[src/rtl/imem_loader.sv]
// imem_loader: boot-time writer for the CPU instruction memory.
//
// Accepts a byte stream over a valid/ready handshake. The stream starts with
// a 16-bit little-endian word count N, followed by 4*N payload bytes. The
// payload is packed into 32-bit little-endian words, and each word is written
// to consecutive word addresses starting at BASE_ADDR. The CPU is held in
// reset until all N words have been written.
//
// Ports:
//   clk         system clock, rising edge
//   reset_n     asynchronous active-low reset
//   byte_valid  source presents a byte on byte_data
//   byte_data   stream byte
//   byte_ready  loader can accept a byte this cycle
//   imem_we     one-cycle instruction-memory write strobe
//   imem_addr   byte address of the write (word aligned)
//   imem_wdata  instruction word to write
//   cpu_reset   active-high reset to the PC/CPU
//   done        program fully loaded
//   error       header rejected (N==0 or N>DEPTH_WORDS)
module imem_loader #(
  parameter logic [63:0] BASE_ADDR   = 64'h0,
  parameter int unsigned DEPTH_WORDS = 64
) (
  input  logic        clk,
  input  logic        reset_n,
  input  logic        byte_valid,
  input  logic [7:0]  byte_data,
  output logic        byte_ready,
  output logic        imem_we,
  output logic [63:0] imem_addr,
  output logic [31:0] imem_wdata,
  output logic        cpu_reset,
  output logic        done,
  output logic        error
);

  typedef enum logic [2:0] {
    S_IDLE   = 3'd0,
    S_HDR_HI = 3'd1,
    S_DATA   = 3'd2,
    S_WRITE  = 3'd3,
    S_DONE   = 3'd4,
    S_ERR    = 3'd5
  } state_t;

  state_t      r_state;
  logic [15:0] r_n;
  logic [15:0] r_widx;
  logic [1:0]  r_bidx;
  logic [31:0] r_asm;
  logic        r_we;
  logic [63:0] r_addr;
  logic [31:0] r_wdata;

  logic        w_accept;
  logic [15:0] w_n_full;
  logic        w_n_bad;
  logic [15:0] w_widx_inc;
  logic [31:0] w_asm_next;

  assign byte_ready = (r_state == S_IDLE) || (r_state == S_HDR_HI) ||
                      (r_state == S_DATA);
  assign w_accept   = byte_valid && byte_ready;

  // Header word count as it will be once the high byte lands on this edge.
  assign w_n_full   = {byte_data, r_n[7:0]};
  assign w_n_bad    = (w_n_full == 16'd0) ||
                      ({16'd0, w_n_full} > DEPTH_WORDS);
  assign w_widx_inc = r_widx + 16'd1;

  always_comb begin
    w_asm_next = r_asm;
    case (r_bidx)
      2'd0:    w_asm_next[7:0]   = byte_data;
      2'd1:    w_asm_next[15:8]  = byte_data;
      2'd2:    w_asm_next[23:16] = byte_data;
      default: w_asm_next[31:24] = byte_data;
    endcase
  end

  always_ff @(posedge clk or negedge reset_n) begin
    if (!reset_n) begin
      r_state <= S_IDLE;
      r_n     <= '0;
      r_widx  <= '0;
      r_bidx  <= '0;
      r_asm   <= '0;
      r_we    <= 1'b0;
      r_addr  <= BASE_ADDR;
      r_wdata <= '0;
    end else begin
      r_we <= 1'b0;
      case (r_state)
        S_IDLE: begin
          if (w_accept) begin
            r_n[7:0] <= byte_data;
            r_state  <= S_HDR_HI;
          end
        end
        S_HDR_HI: begin
          if (w_accept) begin
            r_n[15:8] <= byte_data;
            r_bidx    <= '0;
            r_state   <= w_n_bad ? S_ERR : S_DATA;
          end
        end
        S_DATA: begin
          if (w_accept) begin
            r_asm  <= w_asm_next;
            r_bidx <= r_bidx + 2'd1;
            if (r_bidx == 2'd3) begin
              // Outputs are registered here so they are valid throughout WRITE.
              r_we    <= 1'b1;
              r_wdata <= w_asm_next;
              r_addr  <= BASE_ADDR + {46'd0, r_widx, 2'b00};
              r_state <= S_WRITE;
            end
          end
        end
        S_WRITE: begin
          r_widx  <= w_widx_inc;
          r_bidx  <= '0;
          r_state <= (w_widx_inc == r_n) ? S_DONE : S_DATA;
        end
        S_DONE:  r_state <= S_DONE;
        S_ERR:   r_state <= S_ERR;
        default: r_state <= S_IDLE;
      endcase
    end
  end

  assign imem_we    = r_we;
  assign imem_addr  = r_addr;
  assign imem_wdata = r_wdata;
  assign cpu_reset  = (r_state != S_DONE);
  assign done       = (r_state == S_DONE);
  assign error      = (r_state == S_ERR);

endmodule
[config.mk]
export PLATFORM = asap7
export DESIGN_NAME = imem_loader
export DESIGN_NICKNAME = d
export VERILOG_FILES = /design/src/rtl/imem_loader.sv
export SDC_FILE = /design/constraint.sdc
export NUM_CORES = 1
export LEC_CHECK = 0
export CAP_MARGIN = 15
export CORE_ASPECT_RATIO = 0.75
export CORE_MARGIN = 1.2
export CORE_UTILIZATION = 35
export CORNER = TC
export DETAILED_ROUTE_END_ITERATION = 12
export DONT_BUFFER_PORTS = 1
export HOLD_SLACK_MARGIN = 15.0
export PLACE_DENSITY = 0.57
export SYNTH_ARGS = -nofsm -noshare
export SYNTH_HDL_FRONTEND = slang
export SYNTH_SLANG_ARGS = --single-unit
[constraint.sdc]
# times in ps, capacitances in fF
create_clock -name clk -period 560 [get_ports clk]
set_clock_uncertainty 5 [all_clocks]
set_input_delay 56 -clock clk [delete_from_list [all_inputs] [get_ports clk]]
set_output_delay 56 -clock clk [all_outputs]
set_load 1 [all_outputs]
* Word-level counts from Yosys, hierarchy flattened
Cells that the tools add are included.
** Storage, ports and cells
- Flip-flop bits (word level) :: 118
- Input bits :: 11
** Operators by class
- Add/subtract/negate cells :: 2
- Order comparisons :: 1
- Eq/ne operators :: 14
- Mux-type cells :: 17
- Reductions and logical operators :: 15
** Operators by type and width (count)
- $mux W8 :: 4
- $mux W3 :: 6
- $pmux W3 S6 :: 1
- $add A16 B1 Y16 const B :: 1
- $eq A16 B16 Y1 :: 1
- $gt A16 B7 Y1 const B :: 1
- $logic_not A16 Y1 :: 1
- $eq A3 B2 Y1 const B :: 2
- $eq A3 B3 Y1 const B :: 2
- $ne A2 B2 Y1 const B :: 3
- $pmux W2 S3 :: 1
- $reduce_and A2 Y1 :: 3
- $reduce_and A3 Y1 :: 2
- $eq A2 B2 Y1 const B :: 2
- $mux W2 :: 2
- $reduce_and A4 Y1 :: 1
- $eq A3 B1 Y1 const B :: 1
- $logic_not A3 Y1 :: 1
- $logic_or A1 B1 Y1 :: 3
- $mux W1 :: 3
- $ne A3 B3 Y1 const B :: 1
- $reduce_bool A3 Y1 :: 1
- $reduce_or A3 Y1 :: 1
- $add A2 B1 Y2 const B :: 1
- other kinds (4) :: 4

* Depth between registers and ports, before layout
Gate-level depths: netlist of run 1.
- Depth in word-level cells :: 6
- Depth in mapped cells :: 9
- Mapped depth without buffers :: 7

* Least setup slack after synthesis of run 1
No wires, ideal clock.
- Path kind :: register to register
- Start point :: register r_widx[4]
- End point :: register r_state[2]
- Library setup time :: 18.8 ps
- Data arrival time :: 337.9 ps
- Setup slack :: 198.4 ps
- Cell stages (with the launch flop) :: 9
- Buffers on the path :: 1
- Clock period less this slack :: 361.6 ps
- Path through :: DFFASRHQNx1 > BUFx6f > OR3x2 > OR4x1 > OR4x2 > XNOR2x1 > AOI211x1 > AND5x1 > AO21x2
** Between the ends
- Word-level cells in the longest chain between the ends :: 4
** Ends and longest elaborated chain
- start: declaration :: line 49 : logic [15:0] r_widx;
- start signal: assignment :: line 122 : r_widx <= w_widx_inc;
- $add A16 B1 Y16 :: line 70 : assign w_widx_inc = r_widx + 16'd1;
- $eq A16 B16 Y1 :: line 124 : r_state <= (w_widx_inc == r_n) ? S_DONE : S_DATA;
- $mux W3 :: line 124
- $pmux W3 S6 :: line 94 : case (r_state)
- end signal: assignment :: line 105 : r_state <= w_n_bad ? S_ERR : S_DATA;
- end signal: assignment :: line 124
- end: declaration :: line 47 : state_t r_state;
No other way between the ends.
A chain may end at the register's enable or synchronous reset.

* Worst setup path after layout of run 1
- Start point :: register r_state[1]
- End point :: register r_wdata[18] (netlist: imem_wdata[18])
** Between the ends
- Word-level cells in the longest chain between the ends :: 5
- Elaborated cells on any way between the ends :: 7
- Those cells by class :: 2 x eq/ne; 5 x reduce/logical
** Ends and longest elaborated chain
- $eq A3 B1 Y1 or $logic_not A3 Y1 (tied branches) :: line 62 : assign byte_ready = (r_state == S_IDLE) || (r_state == S_HDR_HI) ||
- $logic_or A1 B1 Y1 (2 in a row) :: line 62
- $logic_and A1 B1 Y1 :: line 64 : assign w_accept = byte_valid && byte_ready;
- $reduce_and A3 Y1 (no line) (*)
- end signal: assignment :: line 115 : r_wdata <= w_asm_next;
- end: declaration :: line 54 : logic [31:0] r_wdata;
Mark *: on every way between the ends. The rest lies on a longest branch, timed or not.

==> results_dict.tcl, run 1 <==
set metrics [dict create \
    outcome "finished, final reports clean" \
    setup_viol 0 \
    area_growth_pct 9.71 \
    synthArstFlopShare 1.00 \
    die_area_sq_um 314 \
    p_seq_frac 0.496 \
    grt_overflow 0 \
    die_width_um 20.1 \
    syn_area_per_cell_sq_um 0.145 \
    grt_start_max_net_pins 110 \
    vias_per_cell 6.49 \
    crit_family "buffers and inverters" \
    yosysWarningCount 1 \
    gp_congestion 0.559 \
    port_buffers 0 \
    dr_wl_m3_um 760 \
    r2r-start "r_state[1]" \
    drcViolationCount 0 \
    drive_above_1_share 0.227 \
    arrival_ps 473 \
    start_kind "register" \
    p_leak_nw 59.5 \
    clockBufferDepth 2 \
    yosys_register_bits 110 \
    ys_seq_area_frac 0.509 \
    grt_util_all_layers 0.0648 \
    rows 48 \
    insertion_delay_ps 67 \
    finalCritPeriodShare 0.763 \
    wl_m4_um 167 \
    wl_m2_um 691 \
    cp.depth 6 \
    clk_pin_slew_worst_paths_ps 30 \
    ir_worst_vdd_v 0.00209 \
    start_util 0.359 \
    synthCells 566 \
    final-max-slew-violation-count 0 \
    syn_area_sq_um 81.9 \
    worst-path-buf-inv 3 \
    first_pass_iters 4 \
    reg2reg_slack_ps 133 \
    cts_setup_buffers 0 \
    grt_pass1_vias 4628 \
    post_drt_wl_per_cell_um 2.15 \
    worstRegToRegCells 6 \
    relSlewSlack 0.321 \
    grt_pass1_wl_um 2560 \
    hold_violations 0 \
    dr.first_iter.drc_count 123 \
    hp-class "input pin to async pin" \
    max_stage_delay_ps 100 \
    core_area_sq_um 228 \
    fin_nets 695 \
    hold_slack_ps 17.4 \
    maxCapViolCount 0 \
    fin_crit_ps 427 \
    rsz0062_at_grt "false" \
    pin_count 112 \
    worstSetupPathType "register to register" \
    cts.sinks 110 \
    crit_path_end_kind "register" \
    cp.required_ps 606 \
    numCtsBuffers 9 \
    fmax_ghz 2.34 \
    post-dp-hpwl_um 1140 \
    worstPathCellList "INVx1 > AND4x1 > NAND2x1 > INVx3 > BUFx3 > OA21x2" \
    synth_ff_type "DFFASRHQNx1" \
    p_sw_uw 276 \
    clkPwrFrac 0.155 \
    cp_max_fo 44 \
    totalWireLength_um 1680 \
    htree_num_levels 3 \
    tns_ps 0 \
    worst_pin_slew_ps 217 \
    vias 5085 \
    ys_types 31 \
    critPathSlowestCell "DFFASRHQNx1" \
    root_buffer "BUFx4" \
    intPower_uw 535 \
    die_h_um 15.7 \
    p_per_area_nw_per_um2 9020 \
    ctsHoldBuffers 19 \
    reg2reg_to "imem_wdata[18]" \
    drtAntennaViolNets 0 \
    antenna_cells 0 \
    sw_frac_of_total 0.341 \
    combPwrFrac 0.349 \
    cts_tree "built" \
]
## per-layer routing
layer  track usage  vias to the layer above
M7               0                        -
M3           0.120                      306
M5          0.0155                        2
M1               -                     1822
M4          0.0301                       87
M2           0.153                     2866
M6               0                        2
## power by group through the flow
stage	Sequential (mW)	Combinational [mW]	Clock, mW
global route	0.408	0.302	0.135
CTS	0.402	0.285	0.129
global placement	0.408	0.271	0
finish	0.402	0.283	0.126
detailed placement	0.409	0.274	0
floorplan	0.398	0.264	0
## state kept, by name (all words and copies together) (netlist names)
signal,cells
r_widx,16
r_asm,24
imem_we,1
r_state,3
r_bidx,2
imem_addr,16
imem_wdata,32
r_n,16
## placed cells by master (no fill, tap or decap), types with 16 or more instances in the layout
cell         instances
OAI21x1             16
NOR2x1              32
TIEHIx1            110
TIELOx1             48
BUFx2               25
DFFASRHQNx1        110
OA21x2              67
XNOR2x2             20
NAND2x1             66
AO21x1              33
INVx1               68
## synthesized netlist by cell type, drive strengths merged, types with 2 or more instances
library cell | n | area [sq um]
AO21 | 34 | 2.99
OA21 | 67 | 6.84
XOR2 | 9 | 1.44
AND4 | 9 | 0.919
OAI21 | 16 | 1.87
NOR2 | 32 | 2.80
OR5 | 2 | 0.233
BUF | 77 | 5.73
OR4 | 9 | 0.933
XNOR2 | 22 | 3.56
DFFASRHQN | 110 | 41.7
AND2 | 7 | 0.612
OR2 | 5 | 0.437
NAND2 | 66 | 5.77
OR3 | 15 | 1.33
INV | 69 | 3.02
AND3 | 9 | 0.787
## cell families after synthesis
kind of cell    Yosys count  synth area share
simple gates            155             0.170
buf+inv                 146             0.107
flops                   110             0.509
other cells               2           0.00107
xor+xnor                 31            0.0610
compound gates          122             0.152
## through the flow
stage	setup WS (ps)	power [mW]	instances	utilization	cell area, sq um
2_1_floorplan	198	0.662	722	-	88.8
3_3_place_gp	152	0.679	744	0.378	86.2
3_5_place_dp	149	0.683	744	0.378	86.2
4_1_cts	142	0.816	778	0.392	89.5
5_1_grt	125	0.846	784	0.394	89.9
6_report	133	0.811	784	0.394	89.9
## final cells by class
type / count / area [sq um]
timing repair buffer: 28 / 2.30
fill: 1119 / 138
tie: 158 / 6.91
tap: 96 / 2.80
sequential: 110 / 41.7
inverter: 69 / 3.05
multi-input combinational: 308 / 31.4
clock inverter: 2 / 0.160
clock buffer: 13 / 1.57
## worst max path at each step
stage	from	end	slack [ps]
floorplan	r_widx[4]	r_state[2]	198
global placement	r_widx[3]	r_state[2]	152
detailed placement	r_widx[3]	r_state[2]	149
CTS	r_widx[3]	r_state[2]	142
global route	r_state[1]	imem_wdata[3]	125
finish	r_state[1]	imem_wdata[18]	133
## worst min-delay path, cell delays in order
cell   delay (ps)
BUFx2          13
BUFx2          16
BUFx8          45
(Power assumes the default switching activity.)
==> run 2, diff against run 1 <==
Settings changed: PLACE_DENSITY 0.57 to 0.59.
Clock period 560 ps to 390 ps, I/O delays scaled along.
==> run 2 against run 1 <==
  * Die area stayed put
  * Count of clock-buffer cells in the layout is 1 lower
  * Core utilization is 1.4 points higher
  * Clock power is 43% higher
  * Power is 47% higher
  * Largest cell class unchanged
  * Via count is 4.5% higher
  * Register-to-register slack worse by 110 ps
  * Final area is 3.5% higher
  * Global-route usage is 0.27 points higher
  * Combinational power is 59% higher
==> results_dict.tcl, run 2 (synthesis results as in run 1) <==
set metrics [dict create \
    outcome "finished, final reports clean" \
    post-dp-hpwl_um 1150 \
    critPathSlowestCell "DFFASRHQNx1" \
    drcViolationCount 0 \
    rsz0062_at_grt "false" \
    cp.required_ps 440 \
    clkPwrFrac 0.151 \
    cts.sinks 110 \
    relSlewSlack 0.296 \
    die_area_sq_um 314 \
    grt_pass1_vias 4687 \
    setup_viol 0 \
    first_pass_iters 4 \
    drive_above_1_share 0.267 \
    sw_frac_of_total 0.344 \
    start_kind "register" \
    grt_overflow 0 \
    grt_start_max_net_pins 111 \
    die_width_um 20.1 \
    core_area_sq_um 228 \
    hold_violations 0 \
    largest_reg_flops 32 \
    fillCellCount 1148 \
    rows 48 \
    finalInstanceArea_sq_um 93.1 \
    die_h_um 15.7 \
    gp_congestion 0.532 \
    hp-class "input pin to register" \
    grt_pass1_wl_um 2630 \
    area_growth_pct 13.6 \
    port_buffers 0 \
    fmax_ghz 2.73 \
    start_util 0.359 \
    crit_path_end_kind "register" \
    htree_num_levels 3 \
    fin_crit_ps 366 \
    drtAntennaViolNets 0 \
    combPwrFrac 0.378 \
    p_sw_uw 411 \
    totalWireLength_um 1730 \
    p_per_area_nw_per_um2 12800 \
    grt_util_all_layers 0.0675 \
    reg2reg_slack_ps 24 \
    worstSetupPathType "register to register" \
    max_stage_delay_ps 91 \
    arrival_ps 416 \
    mostFrequentLayoutCells "110 x DFFASRHQNx1, 110 x TIEHIx1, 68 x INVx1, 67 x OA21x2, 66 x NAND2x1" \
    antenna_cells 0 \
    dr.first_iter.drc_count 121 \
    numCtsBuffers 9 \
    root_buffer "BUFx4" \
    p_leak_nw 63.6 \
    tns_ps 0 \
    clockBufferDepth 2 \
    maxCapViolCount 0 \
    intPower_uw 783 \
    worst_pin_slew_ps 225 \
    cp_max_fo 43 \
    finalCritPeriodShare 0.938 \
    vias_per_cell 6.46 \
    clk_pin_slew_worst_paths_ps 31 \
    post_drt_wl_per_cell_um 2.11 \
    final-max-slew-violation-count 0 \
    vias 5314 \
    crit_family "simple AND/OR/NAND/NOR gates" \
    p_seq_frac 0.471 \
    insertion_delay_ps 70 \
    cts_tree "built" \
    worst-path-buf-inv 4 \
    pin_count 112 \
    ir_worst_vdd_v 0.00307 \
    fin_nets 732 \
    placedInstanceArea_sq_um 87.4 \
    worstPathCellList "AND4x1 > NAND2x1 > INVx3 > BUFx6f > NAND2x1 > BUFx2 > OAI21x1 > BUFx2" \
]
## run 2: final cells by class
cell class / instances / area [sq um] / area share
Clock buffer: 12 / 1.37 / 0.0147
Clock inverter: 4 / 0.539 / 0.00580
Inverter: 69 / 3.05 / 0.0327
Multi-Input combinational cell: 308 / 31.4 / 0.337
Sequential cell: 110 / 41.7 / 0.448
Tap cell: 96 / 2.80 / 0.0301
Tie cell: 158 / 6.91 / 0.0743
Timing Repair Buffer: 65 / 5.29 / 0.0569
## run 2: per-layer routing
metal	vias up	global-route usage	wire length [um]
M7	-	0	0
M3	342	0.121	766
M6	0	0	0
M1	1898	-	-
M5	0	0.0174	61
M4	75	0.0331	212
M2	2999	0.161	692
## run 2: final timing paths
kind | startpoint | end | depth (start not counted)
max | r_state[2] | imem_wdata[27] | 8
min | byte_valid | r_state[0] | 4
max reg2reg | r_state[2] | imem_wdata[27] | 8
min reg2reg | imem_wdata[31] | imem_wdata[31] | 1
max in group asynchronous | reset_n | r_state[1] | 4
min in group asynchronous | reset_n | imem_addr[6] | 4
## run 2: timing repair
item                                   CTS  global route
endpoints found under the hold margin  164            17
hold buffers                            47             2
setup buffers                            0             0
## run 2: per-stage QoR
step	util	setup slack [ps]	instances	hold WS [ps]	power, mW
finish	0.408	24.1	822	20.6	1.19
global route	0.408	15.7	822	17.7	1.24
CTS	0.407	26.9	820	15.0	1.20
detailed placement	0.383	34.5	757	15.8	0.995
global placement	0.383	38.8	757	16.5	0.988
floorplan	-	28.4	722	12.8	0.950
## run 2: tightest hold or removal path: cells and delay by family
| kind | cells | cell delay (ps) |
|---|---|---|
| AO/OA/AOI/OAI | 2 | 37 |
| buffers and inverters | 1 | 21 |
| AND/OR/NAND/NOR | 1 | 15 |
## run 2: power groups by stage
stage | clock network, mW | registers [mW] | logic (mW)
6_report | 0.180 | 0.562 | 0.451
2_1_floorplan | 0 | 0.571 | 0.379
5_1_grt | 0.194 | 0.570 | 0.479
4_1_cts | 0.185 | 0.563 | 0.454
3_3_place_gp | 0 | 0.572 | 0.416
3_5_place_dp | 0 | 0.573 | 0.421
==> run 3, diff against run 2 <==
Settings changed: CTS_BUF_LIST from default to BUFx16f_ASAP7_75t_R, PLACE_DENSITY 0.59 to default, PLACE_DENSITY_LB_ADDON from default to 0.12.
==> run 3 against run 2 <==
  * First-iteration DRC count is 14% lower
  * Power is 9.6% higher
  * Core utilization hardly changed
==> results_dict.tcl, run 3 (synthesis results as in run 1) <==
set metrics [dict create \
    cp_max_fo 7 \
    outcome "finished, final reports clean" \
    vias 5121 \
    clk_pin_slew_worst_paths_ps 14 \
    htree_num_levels 3 \
    cts_setup_buffers 0 \
    numCtsBuffers 9 \
    worst_pin_slew_ps 279 \
    mostFrequentLayoutCells "110 x DFFASRHQNx1, 110 x TIEHIx1, 68 x INVx1, 67 x OA21x2, 66 x NAND2x1" \
    relSlewSlack 0.127 \
    clockBufferDepth 2 \
    final_cells 790 \
    total_power_mw 1.31 \
    vias_per_cell 6.48 \
    placedInstanceArea_sq_um 87.8 \
    setup_viol 0 \
    p_per_area_nw_per_um2 14100 \
    grt_start_max_net_pins 111 \
    tns_ps 0 \
    maxCapViolCount 0 \
    grt_pass1_wl_um 2570 \
    rows 48 \
    fin_util 0.408 \
    drcViolationCount 0 \
    p_leak_nw 64.6 \
    hp-class "input pin to async pin" \
    grt_util_all_layers 0.0651 \
    cp.required_ps 416 \
    insertion_delay_ps 50 \
    cts.sinks 110 \
    hold_violations 0 \
    fin_crit_ps 362 \
    arrival_ps 387 \
    dr.first_iter.drc_count 104 \
    port_buffers 0 \
    post-dp-hpwl_um 1150 \
    first_pass_iters 4 \
    antenna_cells 0 \
    pin_count 112 \
    drtAntennaViolNets 0 \
    root_buffer "BUFx16f" \
    core_area_sq_um 228 \
    fmax_ghz 2.77 \
    rsz0062_at_grt "false" \
    finalInstanceArea_sq_um 93.0 \
    grt_pass1_vias 4681 \
    final-max-slew-violation-count 0 \
    largest_reg_flops 32 \
    worstRegToRegCells 7 \
    finalCritPeriodShare 0.927 \
    drive_above_1_share 0.233 \
    place_inst 762 \
    start_kind "register" \
    crit_path_end_kind "register" \
    ir_worst_vdd_v 0.00352 \
    die_width_um 20.1 \
    grt_overflow 0 \
    area_growth_pct 13.5 \
    cts_tree "built" \
    start_util 0.359 \
    die_area_sq_um 314 \
    worstSetupPathType "register to register" \
    post_drt_wl_per_cell_um 2.09 \
    die_h_um 15.7 \
    totalWireLength_um 1650 \
    gp_congestion 0.537 \
    fin_nets 700 \
]
[run 3: cell count changes in the layout (fill, tap and decap cells not counted), moves of 3 or more]
cell,previous run,this run
BUFx3,14,19
BUFx16f,0,9
INVx3,4,1
BUFx2,48,11
BUFx4,9,0
[run 3: where the power goes]
| part | internal (mW) | switching (mW) |
|---|---|---|
| logic | 0.208 | 0.224 |
| clock network | 0.169 | 0.141 |
| registers | 0.498 | 0.0678 |
[run 3: what timing repair did]
| action | 4_1_cts | 5_1_grt |
|---|---|---|
| hold endpoints to repair | 157 | 5 |
| endpoints found under the setup margin | 0 | 0 |
| hold buffers | 11 | 1 |
[run 3: metal layers]
metal | global-route usage | wire length [um] | share of wire
M7 | 0 | 0 | 0
M6 | 0 | 0 | 0
M5 | 0.0176 | 63 | 0.038
M4 | 0.0200 | 129 | 0.078
M3 | 0.121 | 754 | 0.46
M2 | 0.161 | 707 | 0.43
[run 3: worst max-delay path, cell delays in order (launching register included)]
cell and delay, ps:
DFFASRHQNx1 60, OR3x2 49, OR4x1 56, OR4x2 59, XNOR2x1 26, AOI211x1 16, AND5x1 47, AO21x2 24
[run 3: final timing paths]
check                                from        endpoint  slack [ps]
min in group clk             byte_data[1]  imem_wdata[25]          17
setup / recovery                r_widx[5]      r_state[2]          28
hold reg to reg            imem_wdata[28]  imem_wdata[28]          52
max in group asynchronous         reset_n       r_asm[11]         271
setup reg to reg                r_widx[5]      r_state[2]          28
hold / removal                    reset_n    imem_addr[6]          16
[run 3: area by class of cell]
type / count / area [sq um]
Timing Repair Buffer: 33 / 2.93
Tie cell: 158 / 6.91
Fill cell: 1180 / 135
Inverter: 69 / 3.05
Tap cell: 96 / 2.80
Multi-Input combinational cell: 308 / 31.4
Clock inverter: 7 / 1.31
Clock buffer: 9 / 2.89
Sequential cell: 110 / 41.7
[run 3: metrics by stage]
stage | hold WS [ps] | setup slack (ps)
2_1_floorplan | 12.8 | 28.4
3_3_place_gp | 18.2 | 36.1
3_5_place_dp | 15.9 | 33.6
4_1_cts | 15.9 | 29.1
5_1_grt | 15.8 | 20.8
6_report | 16.2 | 28.4
